**config.mk**
```make
export PLATFORM = asap7
export DESIGN_NAME = parking_ctrl
export DESIGN_NICKNAME = d
export VERILOG_FILES = /design/src/rtl/parking_ctrl.sv
export SDC_FILE = /design/constraint.sdc
export NUM_CORES = 1
export LEC_CHECK = 0
export ABC_AREA = 1
export BUFFER_PORTS_ARGS = -buffer_cell BUFx4_ASAP7_75t_R
export CORE_MARGIN = 2
export CORE_UTILIZATION = 45
export CORNER = WC
export CTS_BUF_LIST = BUFx2_ASAP7_75t_R
export DETAILED_ROUTE_END_ITERATION = 10
export HOLD_SLACK_MARGIN = 8.0
export PLACE_DENSITY = 0.66
export SYNTH_ARGS = -nofsm -noshare
export SYNTH_HDL_FRONTEND = slang
export SYNTH_SLANG_ARGS = --single-unit
```
**constraint.sdc**
```tcl
# times in ps, capacitances in fF
create_clock -name clk -period 430 [get_ports clk]
set_input_delay 21.5 -clock clk [delete_from_list [all_inputs] [get_ports clk]]
set_output_delay 21.5 -clock clk [all_outputs]
set_load 1 [all_outputs]
```
**src/rtl/parking_ctrl.sv**
```systemverilog
`default_nettype none
// ============================================================================
// Module      : parking_ctrl
// Description : Occupancy and barrier-gate controller for a parking lot.
//               Arbitrates one barrier gate between the entry and exit lanes,
//               keeps an occupancy count bounded by CAPACITY and flags pass
//               events that arrive outside their lane's gate window.
//
// Ports       : clk        - system clock, rising edge
//               reset      - synchronous, active-high reset
//               req_in     - car waiting at the entry loop (level)
//               req_out    - car waiting at the exit loop (level)
//               car_in     - one-cycle pulse, a car has fully entered
//               car_out    - one-cycle pulse, a car has fully left
//               gate_open  - barrier open command
//               grant_in   - entry lane owns the gate
//               grant_out  - exit lane owns the gate
//               count      - current occupancy [CNT_W]
//               full       - count == CAPACITY
//               empty      - count == 0
//               err        - one-cycle pulse on an ignored/illegal pass event
//
// Build option: PARK_EXIT_PRIO_EN - when defined, the exit lane always wins
//               a tie in IDLE; otherwise ties are broken round-robin.
//
// Revision    : 1.0 - initial release
// ============================================================================
module parking_ctrl #(
    parameter int CAPACITY    = 16,
    parameter int CNT_W       = 5,
    parameter int OPEN_CYCLES = 8,
    parameter int TMR_W       = 4
) (
    input  logic             clk,
    input  logic             reset,
    input  logic             req_in,
    input  logic             req_out,
    input  logic             car_in,
    input  logic             car_out,
    output logic             gate_open,
    output logic             grant_in,
    output logic             grant_out,
    output logic [CNT_W-1:0] count,
    output logic             full,
    output logic             empty,
    output logic             err
);

    localparam logic [1:0] c_IDLE     = 2'd0;
    localparam logic [1:0] c_OPEN_IN  = 2'd1;
    localparam logic [1:0] c_OPEN_OUT = 2'd2;
    localparam logic [1:0] c_CLOSE    = 2'd3;

    localparam logic [CNT_W-1:0] c_CAP       = CNT_W'(CAPACITY);
    localparam logic [TMR_W-1:0] c_TMR_LOAD  = TMR_W'(OPEN_CYCLES - 1);

    logic [1:0]       r_state;
    logic [CNT_W-1:0] r_count;
    logic [TMR_W-1:0] r_timer;
    logic             r_last_out;   // 1: exit lane was served last
    logic             r_full;
    logic             r_empty;
    logic             r_err;

    logic [1:0]       w_state_nxt;
    logic [CNT_W-1:0] w_count_nxt;
    logic [TMR_W-1:0] w_timer_nxt;
    logic             w_last_out_nxt;
    logic             w_elig_in;
    logic             w_elig_out;
    logic             w_pick_in;
    logic             w_pick_out;
    logic             w_err;

    // Eligibility uses the registered flags so a full lot never admits and
    // an empty lot never opens for exit; this is what keeps count in range.
    assign w_elig_in  = req_in  && !r_full;
    assign w_elig_out = req_out && !r_empty;

`ifdef PARK_EXIT_PRIO_EN
    assign w_pick_in  = w_elig_in && !w_elig_out;
`else
    // On a tie, serve the lane opposite the one served last.
    assign w_pick_in  = w_elig_in && (!w_elig_out || r_last_out);
`endif
    assign w_pick_out = w_elig_out && !w_pick_in;

    // A pass pulse is only legal for the lane currently holding the gate.
    // This also covers simultaneous car_in/car_out inside a window: the
    // non-matching pulse is out of its window and raises err.
    assign w_err = (car_in  && (r_state != c_OPEN_IN)) ||
                   (car_out && (r_state != c_OPEN_OUT));

    always_comb begin
        w_state_nxt    = r_state;
        w_count_nxt    = r_count;
        w_timer_nxt    = r_timer;
        w_last_out_nxt = r_last_out;
        case (r_state)
            c_IDLE: begin
                if (w_pick_in) begin
                    w_state_nxt    = c_OPEN_IN;
                    w_timer_nxt    = c_TMR_LOAD;
                    w_last_out_nxt = 1'b0;
                end else if (w_pick_out) begin
                    w_state_nxt    = c_OPEN_OUT;
                    w_timer_nxt    = c_TMR_LOAD;
                    w_last_out_nxt = 1'b1;
                end
            end
            c_OPEN_IN: begin
                // A pass in the final (timer==0) cycle still counts.
                if (car_in) begin
                    w_count_nxt = r_count + 1'b1;
                    w_state_nxt = c_CLOSE;
                    w_timer_nxt = '0;
                end else if (r_timer == '0) begin
                    w_state_nxt = c_CLOSE;
                end else begin
                    w_timer_nxt = r_timer - 1'b1;
                end
            end
            c_OPEN_OUT: begin
                if (car_out) begin
                    w_count_nxt = r_count - 1'b1;
                    w_state_nxt = c_CLOSE;
                    w_timer_nxt = '0;
                end else if (r_timer == '0) begin
                    w_state_nxt = c_CLOSE;
                end else begin
                    w_timer_nxt = r_timer - 1'b1;
                end
            end
            c_CLOSE: begin
                w_state_nxt = c_IDLE;
                w_timer_nxt = '0;
            end
            default: begin
                w_state_nxt = c_IDLE;
                w_timer_nxt = '0;
            end
        endcase
    end

    always_ff @(posedge clk) begin
        if (reset) begin
            r_state    <= c_IDLE;
            r_count    <= '0;
            r_timer    <= '0;
            r_last_out <= 1'b1;
            r_full     <= 1'b0;
            r_empty    <= 1'b1;
            r_err      <= 1'b0;
        end else begin
            r_state    <= w_state_nxt;
            r_count    <= w_count_nxt;
            r_timer    <= w_timer_nxt;
            r_last_out <= w_last_out_nxt;
            // Flags are computed from the next count so they line up with
            // the updated count in the same cycle.
            r_full     <= (w_count_nxt == c_CAP);
            r_empty    <= (w_count_nxt == '0);
            r_err      <= w_err;
        end
    end

    assign gate_open = (r_state == c_OPEN_IN) || (r_state == c_OPEN_OUT);
    assign grant_in  = (r_state == c_OPEN_IN);
    assign grant_out = (r_state == c_OPEN_OUT);
    assign count     = r_count;
    assign full      = r_full;
    assign empty     = r_empty;
    assign err       = r_err;

endmodule
`default_nettype wire
```
* Word level (Yosys, flattened, before mapping)
Cells that the tools add are included.
Word-level totals: register bits after elaboration 15, input bits 6, output and inout bits 11, logic and storage cells 52
Operators by class: add/sub/neg operators 3, equal/unequal tests 7, muxes and demuxes 17, reduce and logical (&&, ||, !) cells 18
Operators by type and width (count):
- two-way mux 4 bit | 5
- one-hot mux 4 bit (4 select lines) | 1
- two-way mux 2 bit | 5
- two-way mux 5 bit | 2
- one-hot mux 5 bit (2 select lines) | 1
- one-hot mux 2 bit (4 select lines) | 1
- logical AND 1 bit | 6
- adder 5 x 1 -> 5 bit (second input constant) | 1
- == test 5 bit (second input constant) | 1
- zero test 5 bit | 1
- subtractor 5 x 1 -> 5 bit (second input constant) | 1
- == test 2 bit (second input constant) | 2
- zero test 1 bit | 4
- zero test 4 bit | 1
- subtractor 4 x 1 -> 4 bit (second input constant) | 1
- logical OR 1 bit | 3
- inequality test 3 bit (second input constant) | 1
- == test 2 x 1 -> 1 bit (second input constant) | 1
- zero test 2 bit | 1
- two-way mux 1 bit | 2
- inequality test 2 x 1 -> 1 bit (second input constant) | 1
- inequality test 2 bit (second input constant) | 1
- AND reduction 2 bit | 1
- nonzero test 2 bit | 1

* Longest topological paths before layout
Gate-level depths: netlist of the first run.
depth in word-level cells 10, depth in mapped cells 9, mapped depth without buffers 8

* Worst setup path after synthesis of the first run
Ideal clock, no wire load.
kind register to register, start reg r_state[1], end reg r_empty, in the netlist empty, library setup time 29.9 ps, arrival 314.4 ps, required time 400.1 ps, path slack 85.7 ps, cell stages (with the launch flop) 9, path buffers 1, clock period less this slack 344.3 ps, cell sequence DFFHQNx1 > BUFx12f > INVx2 > NAND3x1 > NAND2x1 > XOR2x2 > NOR2x1 > NAND3x1 > AOI21x1
Between the ends: cells in the longest elaborated chain, start to end 3, elaborated cells on any way between the ends 4, classes of those cells 2 x eq/ne; 1 x mux; 1 x reduce/logical
RTL lines:
- from (decl) | line 57 | logic [1:0] r_state;
- from (signal assigned) | line 147 | r_state <= c_IDLE;
- from (signal assigned) | line 155 | r_state <= w_state_nxt;
- == test 2 bit / == test 2 x 1 -> 1 bit (equally long branches) | line 99 | case (r_state)
- one-hot mux 5 bit (2 select lines) (*) | line 99
- zero test 5 bit (*) | line 162 | r_empty <= (w_count_nxt == '0);
- to (signal assigned) | line 162
- to (decl) | line 62 | logic r_empty;
Mark *: on every way between the ends. The rest lies on a longest branch, timed or not. A chain may end at the register's enable or synchronous reset.

* Final worst setup path of the first run
start reg r_state[0], end out gate_open
Between the ends: cells in the longest elaborated chain, start to end 2, elaborated cells on any way between the ends 3, classes of those cells 2 x eq/ne; 1 x reduce/logical
RTL lines:
- == test 2 x 1 -> 1 bit / == test 2 bit (equally long branches) | line 167 | assign gate_open = (r_state == c_OPEN_IN) || (r_state == c_OPEN_OUT);
- logical OR 1 bit (*) | line 167
- to (decl) | line 40 | output logic gate_open,
Marks and branches as above.

==> reports/metrics.cfg, run 1 <==
[placed_design]
dp.cells=192
port_buffers=16
place_ws_ps=50.3
place_hpwl_microns=226
gp_congestion=0.499

[synth]
ys_seq_elements=15
ys_seq_area_frac=0.268
syn_area_sq_um=16.3
ys_warn_count=1
synth_top_area_frac=0.268
ys_types=27
async_flop_share=0
synthTopCellsByArea=DFFHQNx1 27%, NOR2x1 11%, NAND2x1 8.6%, INVx1 5.6%, OAI21x1 5.0%
yosys.area.top_type=DFFHQNx1
synth_cells=138
synth.net_count=144
synthFlopType=DFFHQNx1
syn_area_per_cell_sq_um=0.118

[worst_setup_path]
max_stage_delay_ps=82
crit_buf_inv=3
critPathLaunchType=flip-flop
crit_top_cell=NOR2x1
critical_path_class=reg2out
required_ps=409
cp_top_family=buffers and inverters
crit_slowest_cell=DFFHQNx1
worstPathMaxFanout=8
end_kind=primary output
critPathArrivalTime_ps=359
crit_chain=BUFx2, NOR2x1, NOR2x1, INVx1, BUFx4

[layout]
fin_cells=198
area_growth_pct=14.8
n_antenna_cell=0
final_util=0.555
drive_gt1_frac=0.295
fin_nets=163

[die]
rows=21
initial_core_util=0.484
die_y_microns=10.0
die_area_sq_um=100
die_w_microns=10.0
ios=17
core_sq_um=33.7

[cts]
cts_buffers=3
clk_latency_ps=65
clock_path_buffers=2
cts-root-buf=BUFx2
cts_setup_buffers=0
cts_resized=0
clk_pin_slew_ps=46
cts_num_sinks=15
htreeDepth=1
cts_tree=done

[route]
dr.pass1.iters=2
wl_microns=267
first_iter_violations=24
avgRoutedWirePerCell_microns=1.35
route.vias.total=1061
vias_per_cell=5.36
drc=0
antenna_left=0

[timing]
fmax_ghz=2.63
period_needed_ps=381
setup_tns_ps=0
setup_viol=0
rsz0062_at_grt=false
fin_skew_ps=6.78
slew_headroom=0.614
worst_slack_ps=49.5
final_hold_viol_count=0
post-route-period-util=0.885
worst_pin_slew_ps=124
finalMaxSlewViolations=0

[grt]
overflow=0
grt_pass1_wl_microns=448
grt_max_degree=10
gr-usage-all-layers=0.0348
grt_pass1_vias=1006

[power_and_ir_drop]
total_power_uw=177
p_leak_nw=218
ir_drop_v=0.00268
powerDensity_nw_per_um2=9480

[hold_path]
min_path_type=in2reg

[outcome]
status=finished, final reports clean

[job]
cap_violations=0

==> where the power goes <==
group | switching, mW | total (mW) | internal (mW)
logic | 0.0542 | 0.103 | 0.0490
registers | 0.00997 | 0.0570 | 0.0470
clock network | 0.0108 | 0.0169 | 0.00609
total | 0.0750 | 0.177 | 0.102
==> registers in the layout, summed over array words and instances (netlist names) <==
signal and flops:
empty 1, r_timer 4, r_last_out 1, r_state 2
err 1, count 5, full 1
==> synthesized netlist by cell type (2+ instances only) <==
master,number
NAND2x2,2
BUFx6f,2
OR3x1,3
OAI21x1,7
AND2x2,5
DFFHQNx1,15
AO21x1,9
NOR2x2,2
NOR2x1,21
INVx2,2
OA21x2,4
AOI21x1,5
INVx1,21
BUFx12f,2
NAND2x1,16
AND3x1,6
NOR3x1,2
NAND3x1,4
XOR2x2,2
==> cell usage in the layout, fill, tap and decap left out, types with 3 or more instances in the layout <==
master / netlist / routed
AOI21x1: 5 / 5
OA21x2: 4 / 4
NAND3x1: 4 / 4
OR3x1: 3 / 3
AND2x2: 5 / 5
AO21x1: 9 / 9
AND3x1: 6 / 6
BUFx4: 0 / 16
BUFx2: 0 / 7
INVx2: 2 / 3
NAND2x1: 16 / 16
NOR2x1: 21 / 21
DFFHQNx1: 15 / 15
INVx1: 21 / 21
OAI21x1: 7 / 7
==> logic make-up (layout without fill, tap and decap cells) <==
kind of cell | Yosys count | after routing | share of synthesized area
compound gates | 26 | 26 | 0.167
xor+xnor | 3 | 3 | 0.0295
simple gates | 63 | 63 | 0.395
buf+inv | 31 | 49 | 0.140
flops | 15 | 15 | 0.268
==> per-layer routing <==
| metal | routed length [microns] | vias to the layer above | GRT usage | share of wire |
|---|---|---|---|---|
| M7 | 0 | - | 0 | 0 |
| M1 | - | 460 | - | - |
| M3 | 125 | 38 | 0.0677 | 0.47 |
| M4 | 21 | 8 | 0.0182 | 0.079 |
| M5 | 5 | 0 | 0.00708 | 0.019 |
| M6 | 0 | 0 | 0 | 0 |
| M2 | 115 | 555 | 0.0763 | 0.43 |
==> cell type report <==
class	instances	area (sq um)
timing repair buffer	20	1.92
inverter	25	1.25
multi-input combinational	92	9.65
clock buffer	3	0.219
sequential	15	4.37
tap	42	1.22
clock inverter	1	0.0583
fill	184	15.0
==> through the flow <==
step | hold slack [ps] | cell area (sq um)
global placement | 68.8 | 18.3
finish | 27.6 | 18.7
global route | 22.1 | 18.7
floorplan | 43.8 | 16.3
detailed placement | 69.0 | 18.3
CTS | 10.0 | 18.6
==> worst reg2reg max path: stages (launching register included) <==
cell and delay [ps]:
DFFHQNx1 129, NAND2x2 43, NOR2x1 36, NAND2x2 34, AND2x4 35, OAI21x1 16, AOI21x1 36, INVx3 20
NOR2x2 14
==> worst paths after layout <==
kind / from / end / slack [ps] / cells after the start
worst max register to register: count[0]$_SDFF_PP0_ / full$_SDFF_PP0_ / 52 / 8
worst min register to register: r_last_out$_SDFFE_PP1P_ / r_last_out$_SDFFE_PP1P_ / 100 / 2
worst min-delay path: car_out / err$_SDFF_PP0_ / 28 / 3
worst max-delay path: r_state[0]$_SDFFE_PP0P_ / gate_open / 49 / 5
==> repair_timing <==
| action | CTS | global route |
|---|---|---|
| hold endpoints to repair | 5 | 1 |
| endpoints found under the setup margin | 0 | 0 |
| hold buffers | 1 | 1 |
No activity file was read; power rests on OpenSTA's default activity.
==> run 2: changes to the inputs <==
Settings changed: CORE_UTILIZATION 45 to 53, PLACE_DENSITY 0.66 to 0.76.
==> run 2 against run 1 <==
  * Clock-buffer cell count did not move
  * Die area is 9.2% lower
  * Fmax down 3.7%
  * Register-to-register slack worse by 10 ps
  * Via count up 2.6%
  * Clock power down 2%
  * Setup slack got worse by 15 ps
  * Non-clock buffer count is 1 higher
  * Worst hold slack worse by 16 ps
==> reports/metrics.cfg, run 2 (synthesis gave the netlist of run 1 again) <==
[worst_setup_path]
critPathLaunchType=flip-flop
critPathArrivalTime_ps=374  ; +15 ps
end_kind=primary output
worst-path-stages=4  ; -1
crit_top_cell=NOR2x1
critical_path_class=reg2out
crit_chain=NOR2x1, NOR2x1, INVx1, BUFx4
max_stage_delay_ps=142  ; +60 ps
cp_top_family=flip-flops
required_ps=409  ; about the same
crit_buf_inv=2  ; -1
ff2ff_path_depth=8  ; unchanged
worstPathMaxFanout=5  ; -3
crit_slowest_cell=DFFHQNx1

[layout]
fin_nets=164  ; +0.61%
n_antenna_cell=0  ; unchanged
final_cell_mix=21 x INVx1, 21 x NOR2x1, 16 x NAND2x1, 16 x BUFx4, 15 x DFFHQNx1
area_growth_pct=14.5
drive_gt1_frac=0.299  ; +0.00449
largest_reg_flops=5  ; unchanged

[timing]
setup_viol=0  ; unchanged
fmax_ghz=2.53  ; -3.7%
post-route-period-util=0.919  ; +0.0344
slew_headroom=0.561  ; -0.0529
fin_skew_ps=6.21  ; -0.573 ps
finalMaxSlewViolations=0  ; unchanged
setup_tns_ps=0  ; unchanged
period_needed_ps=395  ; +14.8 ps
holdWs_ps=11.8  ; -15.8 ps
rsz0062_at_grt=false
worst_pin_slew_ps=141  ; +16.9 ps
final_hold_viol_count=0  ; unchanged

[grt]
grt_max_degree=10  ; unchanged
grt_pass1_wl_microns=451  ; +0.67%
overflow=0  ; unchanged
gr-usage-all-layers=0.0382  ; +0.00342
grt_pass1_vias=1028  ; +2.2%

[route]
dr.pass1.iters=2  ; unchanged
first_iter_violations=40  ; +67%
avgRoutedWirePerCell_microns=1.39  ; +3.1%
vias_per_cell=5.58  ; +4.2%
route.vias.total=1089  ; +2.6%
drc=0  ; unchanged
antenna_left=0  ; unchanged
wl_microns=271  ; +1.5%

[job]
cap_violations=0  ; unchanged

[die]
initial_core_util=0.583  ; +0.0986
core_sq_um=28.0  ; -17%
die_y_microns=9.55  ; -4.7%
die_area_sq_um=91.1  ; -9.2%
ios=17  ; unchanged
die_w_microns=9.55  ; -4.7%
rows=19  ; -9.5%

[power_and_ir_drop]
combPwrFrac=0.580  ; -0.003
ir_drop_v=0.00539  ; +100%
p_clk_frac=0.092  ; -0.003
swShare=0.423  ; about the same
p_sw_uw=75.8  ; +1.1%
p_int_uw=103  ; +1.1%
p_leak_nw=220  ; +0.63%
powerDensity_nw_per_um2=9600  ; +1.3%
power.share.sequential=0.328  ; +0.007

[hold_path]
whs_path_depth=3  ; unchanged
min_path_type=in2reg

[cts]
cts-root-buf=BUFx2
clk_latency_ps=64  ; about the same
clk_pin_slew_ps=44  ; -2 ps
cts_tree=done
clock_path_buffers=2  ; unchanged
cts_num_sinks=15  ; unchanged
htreeDepth=1  ; unchanged
cts_setup_buffers=0  ; unchanged
cts_buffers=3  ; unchanged

[placed_design]
place_hpwl_microns=228  ; +0.97%
port_buffers=16  ; unchanged
gp_congestion=0.512  ; +2.6%

[outcome]
status=finished, final reports clean

==> run 2: area by class of cell <==
type	count	area, sq um
Clock buffer	3	0.219
Fill cell	166	9.32
Sequential cell	15	4.37
Clock inverter	1	0.0583
Timing Repair Buffer	21	2.00
Tap cell	38	1.11
Inverter	25	1.25
Multi-Input combinational cell	92	9.65
==> run 2: what timing repair did <==
item,CTS,global route
hold buffers,1,0
resized for setup,0,0
endpoints found under the hold margin,5,0
==> run 2: worst reg2reg max path, stage by stage, from the launching register on <==
cell	delay, ps
DFFHQNx1	124
BUFx2	54
XNOR2x2	55
NAND2x1	22
NAND2x1	19
NAND2x1	23
NOR2x1	24
NAND3x1	36
NOR2x2	25
==> run 2: routing by layer <==
layer,vias up,routed length [microns],GRT usage
M1,462,-,-
M2,564,108,0.0819
M3,51,125,0.0713
M4,12,33,0.0285
M5,0,4,0.00504
M6,0,0,0
M7,-,0,0
==> run 2: power by group through the flow <==
stage                     Sequential, mW  Combinational, mW  Clock (mW)
after global placement            0.0601              0.103           0
after global routing              0.0598              0.109      0.0179
after detailed placement          0.0604              0.104           0
after floorplan                   0.0535             0.0979           0
after CTS                         0.0590              0.105      0.0167
final                             0.0589              0.104      0.0165
==> run 2: final timing paths <==
check,end,start,slack [ps]
hold reg to reg,r_last_out$_SDFFE_PP1P_,r_last_out$_SDFFE_PP1P_,101
setup reg to reg,full$_SDFF_PP0_,count[0]$_SDFF_PP0_,42
setup / recovery,gate_open,r_state[0]$_SDFFE_PP0P_,35
hold / removal,r_state[0]$_SDFFE_PP0P_,reset,12
==> run 2: stage by stage <==
step | setup WS [ps] | instance area (sq um) | instances | total power [mW] | util
4_1_cts | 34.1 | 18.7 | 195 | 0.180 | 0.667
3_5_place_dp | 47.9 | 18.3 | 190 | 0.164 | 0.655
2_1_floorplan | 85.7 | 16.3 | 138 | 0.151 | -
6_report | 34.7 | 18.7 | 195 | 0.179 | 0.667
3_3_place_gp | 47.6 | 18.3 | 190 | 0.163 | 0.655
5_1_grt | 23.9 | 18.7 | 195 | 0.187 | 0.667
==> run 3: changes to the inputs <==
Settings changed: CORE_UTILIZATION 53 to 50, CTS_BUF_LIST BUFx2_ASAP7_75t_R to BUFx4_ASAP7_75t_R BUFx8_ASAP7_75t_R, CTS_CLUSTER_DIAMETER set to 20, PLACE_DENSITY 0.76 to 0.72.
==> run 3 against run 2 <==
  * Register-to-register slack is essentially flat
  * Core utilization shrank 4.3 points
  * Wire length grew 4.4%
  * Combinational power is essentially flat
==> reports/metrics.cfg, run 3 (synthesis gave the netlist of run 1 again) <==
[outcome]
status=finished, final reports clean

[cts]
clk_pin_slew_ps=30  ; -14 ps
clock_path_buffers=2  ; unchanged
cts_buffers=3  ; unchanged
clk_latency_ps=73  ; +9 ps
cts-root-buf=BUFx4
cts_num_sinks=15  ; unchanged
cts_tree=done
htreeDepth=1  ; unchanged

[worst_setup_path]
crit_start=r_state[1]$_SDFFE_PP0P_
endpoint=gate_open
end_kind=primary output
rr_startpoint=r_state[1]$_SDFFE_PP0P_
critPathLaunchType=flip-flop
critical_path_class=reg2out
r2r_slack_ps=42  ; about the same
required_ps=409  ; about the same
worstPathMaxFanout=4  ; -1
critPathArrivalTime_ps=378  ; +4 ps
r2r-end=empty$_SDFF_PP1_
ff2ff_path_depth=8  ; unchanged

[power_and_ir_drop]
p_clk_frac=0.123  ; +0.031
powerDensity_nw_per_um2=9770  ; +1.7%
power.share.sequential=0.322  ; -0.006
p_leak_nw=223  ; +1.6%
total_power_uw=185  ; +3.1%
combPwrFrac=0.555  ; -0.025
p_int_uw=108  ; +4.4%
swShare=0.416  ; -0.00709
ir_drop_v=0.00512  ; -5.1%
p_sw_uw=76.9  ; +1.4%

[route]
route.vias.total=1076  ; -1.2%
antenna_left=0  ; unchanged
wl_microns=283  ; +4.4%
avgRoutedWirePerCell_microns=1.43  ; +2.8%
drc=0  ; unchanged
dr.pass1.iters=2  ; unchanged
vias_per_cell=5.43  ; -2.7%
first_iter_violations=40  ; unchanged

[timing]
period_needed_ps=399  ; +4.05 ps
setup_tns_ps=0  ; unchanged
fmax_ghz=2.50  ; -1.0%
setup_viol=0  ; unchanged
fin_skew_ps=4.49  ; -1.72 ps
finalMaxSlewViolations=0  ; unchanged
rsz0062_at_grt=false
post-route-period-util=0.929  ; +0.00941
slew_headroom=0.575  ; +0.0140
worst_pin_slew_ps=136  ; -4.48 ps
final_hold_viol_count=0  ; unchanged

[layout]
drive_gt1_frac=0.304  ; +0.00443
n_antenna_cell=0  ; unchanged
fin_nets=165  ; +0.61%
largest_reg_flops=5  ; unchanged
final_cell_mix=21 x INVx1, 21 x NOR2x1, 19 x BUFx4
area_growth_pct=16.0

[grt]
grt_max_degree=11  ; +1
overflow=0  ; unchanged
gr-usage-all-layers=0.0382  ; about the same
grt_pass1_wl_microns=489  ; +8.4%
grt_pass1_vias=1054  ; +2.5%

[die]
die_w_microns=9.71  ; +1.7%
core_sq_um=30.3  ; +8.4%
die_area_sq_um=94.3  ; +3.5%
ios=17  ; unchanged
die_y_microns=9.71  ; +1.7%
initial_core_util=0.537  ; -0.0451
rows=20  ; +1

[placed_design]
gp_congestion=0.497  ; -2.8%
port_buffers=16  ; unchanged
place_hpwl_microns=235  ; +2.9%

[hold_path]
min_path_type=in2reg

[job]
cap_violations=0  ; unchanged

run 3: cell types whose count changed in the layout (fill, tap and decap cells not counted), sizes merged:
| cell | delta |
|---|---|
| BUF | +1 |
run 3: layer usage:
metal,GRT usage,vias to the layer above,wire length (microns)
M1,-,464,-
M2,0.0933,568,135
M3,0.0658,37,123
M4,0.0200,7,20
M5,0.00758,0,4
M6,0,0,0
M7,0,-,0
run 3: how the worst min path moves through the flow:
stage	startpoint	endpoint	slack [ps]	cells past startpoint
final	car_out	err$_SDFF_PP0_	25	3
after CTS	car_out	err$_SDFF_PP0_	25	3
after floorplan	reset	r_state[0]$_SDFFE_PP0P_	44	2
after global placement	reset	r_state[0]$_SDFFE_PP0P_	67	2
after global routing	car_out	err$_SDFF_PP0_	25	3
after detailed placement	reset	r_state[0]$_SDFFE_PP0P_	67	2
run 3: critical path: stages (launching register included):
cell      delay, ps
DFFHQNx1        122
INVx2            41
NOR2x1           43
NOR2x1           43
INVx1            19
BUFx4            36
run 3: layout make-up:
type,instances,area (sq um)
Sequential cell,15,4.37
Timing Repair Buffer,22,2.07
Clock buffer,3,0.306
Clock inverter,1,0.0875
Tap cell,40,1.17
Inverter,25,1.25
Multi-Input combinational cell,92,9.65
Fill cell,172,11.4
run 3: stage by stage:
step                utilization  cells  setup WS, ps  hold WS [ps]  cell area (sq um)
floorplan                     -    138          85.7          43.8               16.3
CTS                       0.624    198          30.7          24.8               18.9
detailed placement        0.603    191          45.0          67.2               18.3
global placement          0.603    191          44.3          67.4               18.3
global route              0.624    198          16.5          25.4               18.9
finish                    0.624    198          30.6          25.2               18.9
run 3: power by group through the flow:
stage               Clock [mW]  Combinational, mW  Sequential [mW]
finish                  0.0227              0.103           0.0595
floorplan                    0             0.0979           0.0535
global placement             0              0.102           0.0605
CTS                     0.0230              0.104           0.0596
detailed placement           0              0.103           0.0609
global route            0.0242              0.109           0.0603
run 3: what timing repair did:
item | in CTS | in global routing
setup buffers | 0 | 0
gates resized for setup | 0 | 0
hold buffers | 3 | 0
endpoints found under the hold margin | 6 | 0
